`config.mk`:
```
export PLATFORM = asap7
export DESIGN_NAME = vram_arbiter
export DESIGN_NICKNAME = d
export VERILOG_FILES = /design/src/rtl/vram_arbiter.sv
export SDC_FILE = /design/constraint.sdc
export NUM_CORES = 1
export LEC_CHECK = 0
export ABC_AREA = 0
export ABC_CLOCK_PERIOD_IN_PS = 530
export BUFFER_PORTS_ARGS = -buffer_cell BUFx2_ASAP7_75t_R
export CORE_ASPECT_RATIO = 0.7
export CORE_MARGIN = 1
export CORE_UTILIZATION = 51
export CORNER = TC
export CTS_BUF_LIST = BUFx16f_ASAP7_75t_R
export CTS_CLUSTER_SIZE = 24
export DETAILED_ROUTE_END_ITERATION = 6
export MAX_ROUTING_LAYER = M5
export PLACE_DENSITY = 0.87
export RECOVER_POWER = 100
export SLEW_MARGIN = 10
export SYNTH_ARGS = -nofsm -noshare
export SYNTH_HDL_FRONTEND = slang
export SYNTH_SLANG_ARGS = --single-unit
export TNS_END_PERCENT = 50
```
`constraint.sdc`:
```
# times in ps, capacitances in fF
create_clock -name clk_i -period 530 [get_ports clk_i]
set_clock_uncertainty 20 [all_clocks]
set_input_delay 26.5 -clock clk_i [delete_from_list [all_inputs] [get_ports clk_i]]
set_output_delay 26.5 -clock clk_i [all_outputs]
set_load 2 [all_outputs]
```
`src/rtl/vram_arbiter.sv`:
```
// Single-port VRAM arbiter: scanout reads win every slot, then one posted CPU
// write, then CPU reads. A saturating wait counter flags starved CPU requests.
module vram_arbiter #(
  parameter int ADDR_W       = 16,
  parameter int DATA_W       = 16,
  parameter int STARVE_LIMIT = 16
) (
  input  logic              clk_i,
  input  logic              rst_ni,
  input  logic              vid_req_i,
  input  logic [ADDR_W-1:0] vid_addr_i,
  output logic              vid_valid_o,
  output logic [DATA_W-1:0] vid_data_o,
  input  logic              cpu_req_i,
  input  logic              cpu_we_i,
  input  logic [ADDR_W-1:0] cpu_addr_i,
  input  logic [DATA_W-1:0] cpu_wdata_i,
  output logic              cpu_ack_o,
  output logic [DATA_W-1:0] cpu_rdata_o,
  output logic              cpu_starved_o,
  output logic              mem_en_o,
  output logic              mem_we_o,
  output logic [ADDR_W-1:0] mem_addr_o,
  output logic [DATA_W-1:0] mem_wdata_o,
  input  logic [DATA_W-1:0] mem_rdata_i
);

  localparam logic [7:0] STARVE_LIM = 8'(STARVE_LIMIT);

  logic              mem_en_q, mem_en_d;
  logic              mem_we_q, mem_we_d;
  logic [ADDR_W-1:0] mem_addr_q, mem_addr_d;
  logic [DATA_W-1:0] mem_wdata_q, mem_wdata_d;
  logic              wb_valid_q, wb_valid_d;
  logic [ADDR_W-1:0] wb_addr_q, wb_addr_d;
  logic [DATA_W-1:0] wb_data_q, wb_data_d;
  logic              rd_pend_q, rd_pend_d;
  logic              s1_vld_q, s1_vld_d;
  logic              s1_cpu_q, s1_cpu_d;
  logic              s2_vld_q, s2_vld_d;
  logic              s2_cpu_q, s2_cpu_d;
  logic              vid_valid_q, vid_valid_d;
  logic [DATA_W-1:0] vid_data_q, vid_data_d;
  logic              cpu_ack_q, cpu_ack_d;
  logic [DATA_W-1:0] cpu_rdata_q, cpu_rdata_d;
  logic [7:0]        starve_cnt_q, starve_cnt_d;
  logic              starved_q, starved_d;
  logic              wr_accept, rd_eligible, rd_done;

  always_comb begin
    mem_en_d     = 1'b0;
    mem_we_d     = 1'b0;
    mem_addr_d   = mem_addr_q;
    mem_wdata_d  = mem_wdata_q;
    wb_valid_d   = wb_valid_q;
    wb_addr_d    = wb_addr_q;
    wb_data_d    = wb_data_q;
    rd_pend_d    = rd_pend_q;
    s1_vld_d     = 1'b0;
    s1_cpu_d     = 1'b0;
    s2_vld_d     = s1_vld_q;
    s2_cpu_d     = s1_cpu_q;
    vid_valid_d  = 1'b0;
    vid_data_d   = vid_data_q;
    cpu_ack_d    = 1'b0;
    cpu_rdata_d  = cpu_rdata_q;
    starve_cnt_d = 8'd0;
    starved_d    = 1'b0;

    // cpu_ack_q blocks re-acceptance while the CPU still holds the finished request
    wr_accept   = cpu_req_i & cpu_we_i & ~wb_valid_q & ~cpu_ack_q;
    rd_eligible = cpu_req_i & ~cpu_we_i & ~wb_valid_q & ~rd_pend_q & ~cpu_ack_q;
    rd_done     = s2_vld_q & s2_cpu_q;

    if (s2_vld_q && !s2_cpu_q) begin
      vid_valid_d = 1'b1;
      vid_data_d  = mem_rdata_i;
    end
    if (rd_done) begin
      cpu_ack_d   = 1'b1;
      cpu_rdata_d = mem_rdata_i;
      rd_pend_d   = 1'b0;
    end

    if (vid_req_i) begin
      mem_en_d   = 1'b1;
      mem_addr_d = vid_addr_i;
      s1_vld_d   = 1'b1;
    end else if (wb_valid_q) begin
      mem_en_d    = 1'b1;
      mem_we_d    = 1'b1;
      mem_addr_d  = wb_addr_q;
      mem_wdata_d = wb_data_q;
      wb_valid_d  = 1'b0;
    end else if (rd_eligible) begin
      mem_en_d   = 1'b1;
      mem_addr_d = cpu_addr_i;
      s1_vld_d   = 1'b1;
      s1_cpu_d   = 1'b1;
      rd_pend_d  = 1'b1;
    end

    // accept only needs an empty buffer, so it never collides with a drain
    if (wr_accept) begin
      wb_valid_d = 1'b1;
      wb_addr_d  = cpu_addr_i;
      wb_data_d  = cpu_wdata_i;
      cpu_ack_d  = 1'b1;
    end

    if (cpu_req_i && !cpu_ack_q) begin
      starve_cnt_d = (starve_cnt_q == 8'hFF) ? starve_cnt_q : starve_cnt_q + 8'd1;
    end
    starved_d = (starve_cnt_d >= STARVE_LIM);
  end

  always_ff @(posedge clk_i or negedge rst_ni) begin
    if (!rst_ni) begin
      mem_en_q     <= 1'b0;
      mem_we_q     <= 1'b0;
      mem_addr_q   <= '0;
      mem_wdata_q  <= '0;
      wb_valid_q   <= 1'b0;
      wb_addr_q    <= '0;
      wb_data_q    <= '0;
      rd_pend_q    <= 1'b0;
      s1_vld_q     <= 1'b0;
      s1_cpu_q     <= 1'b0;
      s2_vld_q     <= 1'b0;
      s2_cpu_q     <= 1'b0;
      vid_valid_q  <= 1'b0;
      vid_data_q   <= '0;
      cpu_ack_q    <= 1'b0;
      cpu_rdata_q  <= '0;
      starve_cnt_q <= 8'd0;
      starved_q    <= 1'b0;
    end else begin
      mem_en_q     <= mem_en_d;
      mem_we_q     <= mem_we_d;
      mem_addr_q   <= mem_addr_d;
      mem_wdata_q  <= mem_wdata_d;
      wb_valid_q   <= wb_valid_d;
      wb_addr_q    <= wb_addr_d;
      wb_data_q    <= wb_data_d;
      rd_pend_q    <= rd_pend_d;
      s1_vld_q     <= s1_vld_d;
      s1_cpu_q     <= s1_cpu_d;
      s2_vld_q     <= s2_vld_d;
      s2_cpu_q     <= s2_cpu_d;
      vid_valid_q  <= vid_valid_d;
      vid_data_q   <= vid_data_d;
      cpu_ack_q    <= cpu_ack_d;
      cpu_rdata_q  <= cpu_rdata_d;
      starve_cnt_q <= starve_cnt_d;
      starved_q    <= starved_d;
    end
  end

  assign vid_valid_o   = vid_valid_q;
  assign vid_data_o    = vid_data_q;
  assign cpu_ack_o     = cpu_ack_q;
  assign cpu_rdata_o   = cpu_rdata_q;
  assign cpu_starved_o = starved_q;
  assign mem_en_o      = mem_en_q;
  assign mem_we_o      = mem_we_q;
  assign mem_addr_o    = mem_addr_q;
  assign mem_wdata_o   = mem_wdata_q;

endmodule

```
# Word-level counts from Yosys, hierarchy flattened
# Cells that the tools add are included.
# op_classes
addsub,1
order_cmp,1
eq_ne,2
n_mux,22
n_bitwise,13
n_reduce_logical,6
# ops
op,count
two-way mux 16 bit,3
two-way mux 1 bit,17
two-way mux 8 bit,2
adder 8 x 1 -> 8 bit (second input constant),1
bitwise AND 1 bit,8
== test 8 bit (second input constant),1
>= comparator 8 x 5 -> 1 bit (second input constant),1
NOT 1 bit,5
nonzero test 3 bit,1
logical AND 1 bit,2
logical NOT 1 bit,2
inequality test 2 x 1 -> 1 bit (second input constant),1
AND reduction 2 bit,1
# word_totals
reg_bits,115
input_bits,69
out_inout_bits,69
word_cells,63

# Longest topological paths before layout
# Gate-level depths: netlist of run 1.
# logic_depth
ltp_word,8
depth_mapped,6
mapped_depth_nobuf,3

# Least setup slack after synthesis of run 1
# No wires, ideal clock.
# synth_timing
kind,register to register
start,reg cpu_ack_q (netlist: cpu_ack_o)
end,reg mem_addr_q[10] (netlist: mem_addr_o[10])
setup_ps,19.0
t_arrival_ps,205.9
required_time_ps,491.0
slack_ps,285.1
path_stages_with_launch,6
path_buffers,2
period_less_slack_ps,244.9
cell_sequence,DFFASRHQNx1 NAND2x1 OR3x1 BUFx6f BUFx3 AO211x2
# synth_via
elab_chain_cells,3
# synth_rtl
item,line_no,rtl
from (decl),44,"logic cpu_ack_q, cpu_ack_d;"
from (signal assigned),152,cpu_ack_q <= cpu_ack_d;
NOT 1 bit,72,rd_eligible = cpu_req_i & ~cpu_we_i & ~wb_valid_q & ~rd_pend_q & ~cpu_ack_q;
bitwise AND 1 bit,72,
nonzero test 3 bit (no line),-,
to (signal assigned),140,mem_addr_q <= mem_addr_d;
to (decl),32,"logic [ADDR_W-1:0] mem_addr_q, mem_addr_d;"
# Every way passes these cells.
# A chain may end at the register's enable or synchronous reset.

# Worst setup path after layout of run 1
# layout_timing
start,reg wb_valid_q
end,reg mem_addr_q[8] (netlist: mem_addr_o[8])
# layout_via
elab_chain_cells,5
word_cells_on_any_way,7
classes_between,mux: 2; bitwise: 4; reduce/logical: 1
# layout_rtl
item,line_no,rtl
from (decl),34,"logic wb_valid_q, wb_valid_d;"
from (signal assigned),142,wb_valid_q <= wb_valid_d;
NOT 1 bit,72,
bitwise AND 1 bit (3 in series),72,
nonzero test 3 bit (no line),-,
# Parallel ways exist; a longest one is shown, timed or not.

==> results of run 1 <==
## sequential cells by signal, summed over array words and instances, names as in the netlist, 8 cells and up
name and count:
cpu_rdata_o 16, wb_data_q 16, mem_wdata_o 16, wb_addr_q 16
vid_data_o 16, mem_addr_o 16, starve_cnt_q 8
## cells in the mapped netlist (2+ instances only)
master / number / area, sq um
BUFx3: 8 / 0.700
OR4x1: 3 / 0.306
AND3x1: 35 / 3.06
AO21x1: 79 / 6.91
NOR3x1: 15 / 2.41
OR3x1: 5 / 0.437
OA211x2: 4 / 0.467
NAND2x1: 24 / 2.10
DFFASRHQNx1: 115 / 43.6
BUFx6f: 8 / 1.17
OAI21x1: 3 / 0.350
OR2x2: 4 / 0.350
OA21x2: 19 / 1.94
AND2x2: 4 / 0.350
NOR2x1: 51 / 4.46
AO211x2: 15 / 3.50
BUFx2: 19 / 1.39
AOI21x1: 2 / 0.233
AND5x1: 17 / 1.98
INVx1: 81 / 3.54
## tightest hold or removal path, cell delays in order
cell    delay (ps)
BUFx2           15
BUFx2           18
AND3x1          14
AO21x1          18
## timing repair
action                    in CTS  in global routing
hold buffers                 119                  2
setup buffers                  0                  0
hold endpoints to repair     146                  2
## per-layer routing
| layer | share of wire, % | wire, um |
|---|---|---|
| M7 | 0 | 0 |
| M5 | 4.0 | 74 |
| M3 | 48 | 898 |
| M6 | 0 | 0 |
| M2 | 34 | 639 |
| M4 | 13 | 251 |
## placed cells by master, fill, tap and decap left out
cell         count
AND5x1          17
NAND2x1         24
AO22x1           1
NOR3x1          15
AOI21x1          2
OR4x1            3
DFFASRHQNx1    115
INVx4            3
OR3x1            5
BUFx16f         17
BUFx2          265
INVx6            1
INVx3            3
INVx1           82
NOR2x1          51
AND4x1           1
AO21x1          79
AO211x2         15
TIEHIx1        115
OA211x2          4
INVx5            2
OA21x2          19
OR2x2            4
OAI21x1          3
AND3x1          36
INVx2            5
AOI211x1         1
AND2x2           4
## stage by stage
step / utilization, % / setup slack (ps) / hold WS, ps
finish: 71.7 / 141 / 1.89
global placement: 61.8 / 212 / 27.4
CTS: 71.8 / 202 / 0.0691
detailed placement: 61.8 / 202 / 27.7
floorplan: - / 285 / -14.7
global route: 71.7 / 128 / 0.233
## kinds of logic after synthesis
kind of cell	synth area share, %
other cells	0.0547
compound gates	17.2
flops	54.6
buf+inv	8.50
simple gates	19.7
## worst min-delay path by stage
stage,start,slack [ps],end
floorplan,rst_ni,-15,cpu_ack_o
global placement,s1_vld_q,27,s2_vld_q
detailed placement,s1_cpu_q,28,s2_cpu_q
CTS,mem_rdata_i[15],0.07,vid_data_o[15]
global route,mem_rdata_i[14],0.2,vid_data_o[14]
finish,mem_rdata_i[15],2,vid_data_o[15]
## power breakdown
| group | switching (mW) | leakage (nW) | internal, mW |
|---|---|---|---|
| clock | 0.132 | 9.92 | 0.229 |
| sequential | 0.0468 | 19.7 | 0.311 |
| combinational | 0.140 | 42.8 | 0.138 |
| total | 0.319 | 72.4 | 0.678 |
## area by class of cell
class / count / area, sq um
Clock buffer: 17 / 5.45
Clock inverter: 15 / 1.14
Fill cell: 653 / 43.3
Inverter: 81 / 3.54
Multi-Input combinational cell: 284 / 29.3
Sequential cell: 115 / 43.6
Tap cell: 76 / 2.22
Tie cell: 115 / 5.03
Timing Repair Buffer: 265 / 19.3
==> results.cfg, run 1 <==
[worst_setup_path]
crit_path_start_kind = register
crit_slowest_cell = BUFx2
regToRegEndpoint = mem_addr_o[8]
ff2ff_setup_slack_ps = 141
cp_data_arrival_time_ps = 400
cp_max_fo = 35
critPathKind = reg -> reg
crit_path_frequent_cell = BUFx2
crit_chain = BUFx2 -> NOR2x1 -> BUFx2 -> AO22x1 -> AOI211x1
reg2regPathDepth = 5
crit_path_end_kind = register
path_delay_family = buffers and inverters
critPathCapture = mem_addr_o[8]
worstSetupPathDepth = 5
critPathMaxStageDelay_ps = 89
path_buf_inv = 2
critical_path.startpoint = wb_valid_q
r2r-start = wb_valid_q
crit_required_ps = 541

[pwr]
power.leakage_nw = 72.4
power_mw = 0.997
vdd_drop_max_mv = 4.22
powerDensity_nw_per_um2 = 9090

[layout]
area_growth_pct = 37.2
num_antenna_cells = 0
finalNonFillerCells = 968
finalNetCount = 948
design_area_sq_um = 110
drive_gt1_share_pct = 38.3

[drt]
via_count = 6310
drt_wl_total_mm = 1.86
drc = 0
drt_iter0_drc = 148
ant_nets = 0
routedWlPerCell_um = 1.93
vias_per_cell = 6.52
dr.pass1.iters = 4

[floorplan]
die_w_um = 17.0
design.core.area_sq_um = 153
rows = 38
die_h_um = 12.5
die_area_sq_um = 212
start_util_pct = 52.2
ios = 138

[sta]
setup-violations-final = 0
hold_viol_final = 0
fin_crit_sh_pct = 73.4
drv_slew = 0
tightest_slew_ps = 266
rsz0062_at_grt = false
period_needed_ps = 389
fin_tns_setup_ps = 0
fmax_mhz = 2570
relSlewSlack_pct = 16.8

[clock_tree]
cts_buffers = 17
insertion_delay_ps = 59
clk_pin_slew_ps = 10
root_buffer = BUFx16f
clock-sinks = 115
h-tree-depth = 4
cts_buffer_depth = 2
cts_tree = done
cts_resized = 0

[global_routing]
use_m3_pct = 22.1
m4_usage_pct = 3.35
m2_usage_pct = 25.8
grt_pass1_wl_mm = 2.98
grt.busiest_layer = M2
grt.overflow.total = 0
grt_max_degree = 62
track_usage_pct = 14.5
grt_pass1_vias = 5997

[yosys]
yosysSeqAreaShare_pct = 54.6
synth.distinct_cells = 25
synthArstFlopShare_pct = 100
synthCells = 516
synth-main-ff-cell = DFFASRHQNx1
ys_warn_count = 1
ys_ff_latch = 115
syn-cell-area_sq_um = 79.9
syn_area_per_cell_sq_um = 0.155

[placed_design]
gp_congestion = 0.608
dpl.cell_count = 815
port_buffers = 137
placed_cell_area_sq_um = 94.5
hpwlAfterDp_mm = 1.18

[hold_path]
hold_path_depth = 4
worstHoldPathType = in -> reg

[run_status]
status = finished, final reports clean

[flow_run]
cap_viol_max_count = 0
Note: power is estimated with default switching activity, not from simulation.
==> inputs of run 2 (changes only) <==
--- a/config.mk
+++ b/config.mk
@@ -5,8 +5,8 @@
 export SDC_FILE = /design/constraint.sdc
 export NUM_CORES = 1
 export LEC_CHECK = 0
-export ABC_AREA = 0
-export ABC_CLOCK_PERIOD_IN_PS = 530
+export ABC_AREA = 1
+export ABC_CLOCK_PERIOD_IN_PS = 400
 export BUFFER_PORTS_ARGS = -buffer_cell BUFx2_ASAP7_75t_R
 export CORE_ASPECT_RATIO = 0.7
 export CORE_MARGIN = 1
==> constraint.sdc (replaced) <==
# times in ps, capacitances in fF
create_clock -name clk_i -period 400 [get_ports clk_i]
set_clock_uncertainty 20 [all_clocks]
set_input_delay 20 -clock clk_i [delete_from_list [all_inputs] [get_ports clk_i]]
set_output_delay 20 -clock clk_i [all_outputs]
set_load 2 [all_outputs]
==> run 2 against run 1 <==
  * The run now ends with hold timing, slew limit unresolved
  * Clock-buffer cell count did not move
  * Non-clock buffer count rose by 50
  * Area after synthesis fell by 0.11%
  * Combinational power rose by 47%
  * Cell count rose by 12%
  * Total power rose by 35%
  * Critical path depth rose by 1
  * Routed wire length fell by 2.3%
  * Sequential share of layout area fell by 1.6 points
  * Largest cell class unchanged
  * Largest power group unchanged
  * Highest routed layer unchanged
==> results.cfg, run 2 <==
[global_routing]
use_m3_pct = 21.9
grt_pass1_wl_mm = 2.87
grt.busiest_layer = M2
m4_usage_pct = 3.42
grt_pass1_vias = 6082
grt_max_degree = 92
m2_usage_pct = 23.2
grt.overflow.total = 0
track_usage_pct = 13.9

[drt]
vias_per_cell = 5.83
drc = 0
drt_iter0_drc = 153
route.m4.wl_um = 211
dr_wl_m3_um = 920
via_count = 6316
routedWlPerCell_um = 1.68
dr.pass1.iters = 4
ant_nets = 0
wl_m2_um = 605
drt_wl_total_mm = 1.82

[layout]
layout_commonest_cell = BUFx2
drive_gt1_share_pct = 37.2
fin_util_pct = 74.6
design_area_sq_um = 114
area_growth_pct = 43.0
final_cell_mix = BUFx2 (313), INVx1 (133), DFFASRHQNx1 (115), TIEHIx1 (115), NOR2x1 (106)
fillCellCount = 624
finalNonFillerCells = 1083
finalNetCount = 1064
num_antenna_cells = 0

[sta]
fin_crit_sh_pct = 85.3
rsz0062_at_grt = false
fmax_mhz = 2930
tightest_slew_ps = 406
period_needed_ps = 341
fin_tns_setup_ps = 0
holdWs_ps = -1.25
drv_slew = 92
setup-violations-final = 0
hold_viol_final = 2
relSlewSlack_pct = -26.7
setup_ws_ps = 58.9

[placed_design]
gp_congestion = 0.568
dpl.cell_count = 883
port_buffers = 137
pre_cts_ws_ps = 109
hpwlAfterDp_mm = 1.09
placed_cell_area_sq_um = 95.6

[pwr]
power_mw = 1.35
vdd_drop_max_mv = 5.04
power.leakage_nw = 76.9
powerDensity_nw_per_um2 = 11800

[worst_setup_path]
critPathMaxStageDelay_ps = 75
crit_required_ps = 416
crit_slowest_cell = OR3x1
cp_max_fo = 19
critPathKind = reg -> reg
ff2ff_setup_slack_ps = 59
crit_chain = NAND2x1 -> OR3x1 -> INVx2 -> NOR2x1 -> AO21x1 -> BUFx2
cp_data_arrival_time_ps = 357
crit_path_end_kind = register
crit_path_start_kind = register

[clock_tree]
cts_tree = done
clk_pin_slew_ps = 11
clock-sinks = 115
h-tree-depth = 4
cts_buffer_depth = 2
cts_buffers = 17
root_buffer = BUFx16f
postCtsSetupBuffers = 0
insertion_delay_ps = 61

[yosys]
synth.distinct_cells = 24
synthMostInstantiatedCell = INVx1
synthArstFlopShare_pct = 100
synth.top_cells.by_area = DFFASRHQNx1 (55%), NOR2x1 (12%), AO21x1 (10%)
ys_warn_count = 1
synth_top_area_share_pct = 54.6
synth-main-ff-cell = DFFASRHQNx1
syn-cell-area_sq_um = 79.8
yosysSeqAreaShare_pct = 54.6
synth_area_leader_cell = DFFASRHQNx1
syn_area_per_cell_sq_um = 0.140
synth_common_cells = INVx1 (132), DFFASRHQNx1 (115), NOR2x1 (106)
synthCells = 572
ys_ff_latch = 115

[floorplan]
die_h_um = 12.5
design.core.area_sq_um = 153
rows = 38
die_area_sq_um = 211
ios = 138
start_util_pct = 52.2
die_w_um = 17.0

[flow_run]
cap_viol_max_count = 0

[run_status]
status = finished with violations
violations = hold timing, slew limit

[hold_path]
worstHoldPathType = in -> reg
[run 2: cell types whose count changed after synthesis, sizes merged, moves of 14 or more]
cell   before  now
AO21       79   99
OA21       19    2
AND3       36    3
INV        81  135
AND5       17    0
NOR3       15    1
AO211      15    0
NOR2       51  106
OAI21       3   20
AOI21       2   19
[run 2: critical path, delay by kind of cell (launching register included)]
family | cells | cell delay (ps)
DFF | 1 | 62
and+or+nand+nor | 3 | 130
AOI/OAI and AO/OA | 1 | 20
buffers and inverters | 2 | 83
[run 2: cell families after synthesis]
logic type      synth area share, %
xor+xnor                      0.201
compound gates                 17.4
flops                          54.6
buf+inv                        10.5
simple gates                   17.3
other cells                  0.0548
[run 2: worst paths after layout]
check	start	end	cells past startpoint
max	cpu_ack_o	wb_data_q[0]	6
min reg2reg	s1_vld_q	s2_vld_q	1
min in group asynchronous	rst_ni	vid_data_o[7]	5
max reg2reg	cpu_ack_o	wb_data_q[0]	6
max in group asynchronous	rst_ni	mem_en_o	5
min	cpu_addr_i[4]	wb_addr_q[4]	5
[run 2: cell type report]
cell class	count	area, sq um	area share (%)
sequential	115	43.6	38.2
multi-input combinational	296	27.7	24.3
timing repair buffer	315	23.1	20.2
inverter	135	5.95	5.21
clock buffer	17	5.45	4.78
tie	115	5.03	4.41
tap	76	2.22	1.94
clock inverter	14	1.11	0.971
[run 2: metal layers]
layer,vias to the layer above,part of all wire [%]
M7,-,0
M6,0,0
M5,0,4.6
M4,91,12
M3,462,51
M2,3315,33
M1,2448,-
[run 2: report_power, final]
part,internal [mW],switching [mW],total [mW]
registers,0.405,0.0568,0.462
logic,0.202,0.205,0.408
clock network,0.303,0.175,0.478
[run 2: repair_timing]
action                                 4_1_cts  5_1_grt
hold buffers                               154       15
endpoints found under the hold margin      112       15
resized for setup                            0        0
==> inputs of run 3 (changes only) <==
--- a/config.mk
+++ b/config.mk
@@ -12,11 +12,10 @@
 export CORE_MARGIN = 1
 export CORE_UTILIZATION = 51
 export CORNER = TC
-export CTS_BUF_LIST = BUFx16f_ASAP7_75t_R
 export CTS_CLUSTER_SIZE = 24
 export DETAILED_ROUTE_END_ITERATION = 6
 export MAX_ROUTING_LAYER = M5
-export PLACE_DENSITY = 0.87
+export PLACE_DENSITY = 0.77
 export RECOVER_POWER = 100
 export SLEW_MARGIN = 10
 export SYNTH_ARGS = -nofsm -noshare
==> run 3 against run 2 <==
  * The flow now finishes without violations
  * Setup slack worse by 14 ps
  * First-iteration DRC count decreased by 27%
  * Clock-buffer cell count increased by 12
  * Clock power is 18% lower
  * Non-clock buffer count increased by 102
  * Flip-flop and latch count unchanged
  * Largest power group is now sequential cells
==> results.cfg, run 3 (synthesized netlist as in run 2, its figures left out) <==
[run_status]
status = finished, final reports clean

[sta]
rsz0062_at_grt = false
period_needed_ps = 355
setup-violations-final = 0
drv_slew = 0
fmax_mhz = 2820
fin_tns_setup_ps = 0
tightest_slew_ps = 217
fin_crit_sh_pct = 88.8
relSlewSlack_pct = 32.2
hold_viol_final = 0

[worst_setup_path]
cp_max_fo = 33
cp_data_arrival_time_ps = 395
regToRegEndpoint = mem_addr_o[9]
critPathKind = reg -> reg
ff2ff_setup_slack_ps = 45
reg2regPathDepth = 8
r2r-start = cpu_ack_o
crit_path_start_kind = register
crit_required_ps = 439
crit_path_end_kind = register

[pwr]
p_seq_share_pct = 35.7
clkPwrFrac_pct = 30.6
vdd_drop_max_mv = 4.50
p_int_mw = 0.886
switchingPower_mw = 0.400
sw_frac_of_total_pct = 31.1
p_comb_share_pct = 33.7
powerDensity_nw_per_um2 = 10700
power.leakage_nw = 81.8

[layout]
finalNetCount = 1166
drive_gt1_share_pct = 43.1
register_area_sq_um = 43.6
fillCellCount = 672
layout_commonest_cell = BUFx2
final_cell_mix = BUFx2 (418), INVx1 (133), DFFASRHQNx1 (115), TIEHIx1 (115), NOR2x1 (106)
finalNonFillerCells = 1184
multi_input_comb_area_sq_um = 27.8
num_antenna_cells = 0
area_growth_pct = 50.7

[clock_tree]
h-tree-depth = 4
cts_resized = 0
insertion_delay_ps = 82
cts_buffer_depth = 2
ctsHoldBuffers = 184
root_buffer = BUFx4
postCtsSetupBuffers = 0
clock-sinks = 115
cts_tree = done
cts_buffers = 17
clk_pin_slew_ps = 13

[hold_path]
hold_start = cpu_addr_i[6]
min_to = wb_addr_q[6]
hold_path_depth = 7
worstHoldPathType = in -> reg

[floorplan]
die_w_um = 17.0
die_area_sq_um = 211
design.core.area_sq_um = 153
start_util_pct = 52.2
ios = 138
rows = 38
die_h_um = 12.5

[drt]
via_count = 6891
drc = 0
drt_wl_total_mm = 1.91
routedWlPerCell_um = 1.62
dr.pass1.iters = 4
vias_per_cell = 5.82
drt_iter0_drc = 111
ant_nets = 0

[placed_design]
port_buffers = 137
gp_congestion = 0.575
dpl.cell_count = 883
hpwlAfterDp_mm = 1.10

[flow_run]
cap_viol_max_count = 0

[global_routing]
track_usage_pct = 13.8
grt_pass1_wl_mm = 2.90
grt_pass1_vias = 6443
grt_max_degree = 48
grt.overflow.total = 0
[run 3: changes by cell type in the layout (fill, tap and decap cells not counted), moves of 2 or more]
cell and change:
BUFx10 +21, INVx4 -5, BUFx16f -17, BUFx3 +2, BUFx8 +3, INVx3 -3
BUFx2 +105, INVx2 -3
[run 3: how the worst max path moves through the flow]
| stage | startpoint | endpoint | cells after the start |
|---|---|---|---|
| after global placement | wb_valid_q | mem_wdata_o[0] | 6 |
| after floorplan | cpu_ack_o | mem_addr_o[10] | 7 |
| after CTS | wb_valid_q | mem_addr_o[9] | 6 |
| final | cpu_ack_o | mem_addr_o[9] | 8 |
| after detailed placement | wb_valid_q | mem_wdata_o[0] | 6 |
| after global routing | cpu_ack_o | mem_addr_o[9] | 8 |
[run 3: worst max-delay path, stage by stage (launching register included)]
cell and delay, ps:
DFFASRHQNx1 63, NAND2x1 27, INVx1 46, AOI21x1 32
NAND2x2 15, BUFx3 64, NAND2x1 20, BUFx2 26
OAI21x1 8
[run 3: power by group through the flow]
| stage | Combinational (mW) | Sequential, mW | Clock [mW] |
|---|---|---|---|
| global route | 0.454 | 0.463 | 0.408 |
| CTS | 0.410 | 0.458 | 0.395 |
| finish | 0.433 | 0.459 | 0.394 |
| detailed placement | 0.356 | 0.463 | 0 |
| floorplan | 0.258 | 0.455 | 0 |
| global placement | 0.351 | 0.461 | 0 |
[run 3: through the flow]
| stage | hold WS (ps) | util (%) | instance area, sq um | total power [mW] | worst slack (ps) |
|---|---|---|---|---|---|
| floorplan | -21.2 | - | 84.8 | 0.714 | 151 |
| global placement | 22.9 | 62.5 | 95.5 | 0.813 | 90.6 |
| detailed placement | 22.8 | 62.5 | 95.5 | 0.818 | 87.1 |
| CTS | -40.6 | 74.7 | 114 | 1.26 | 83.0 |
| global route | 3.36 | 78.6 | 120 | 1.33 | 31.1 |
| finish | 5.69 | 78.6 | 120 | 1.29 | 44.8 |
[run 3: area by class of cell]
cell class                      count  share of cell area (%)
Sequential cell                   115                    36.3
Timing Repair Buffer              417                    25.3
Multi-Input combinational cell    296                    23.1
Inverter                          135                    4.93
Clock buffer                       29                    4.33
Tie cell                          115                    4.18
Tap cell                           76                    1.84
Clock inverter                      1                  0.0606
[run 3: layer usage]
layer	vias to the layer above	global-route usage (%)	routed length [um]
M1	2651	-	-
M2	3664	22.2	605
M3	467	22.0	1020
M4	109	3.42	188
M5	0	4.34	100
M6	0	-	0
M7	-	-	0
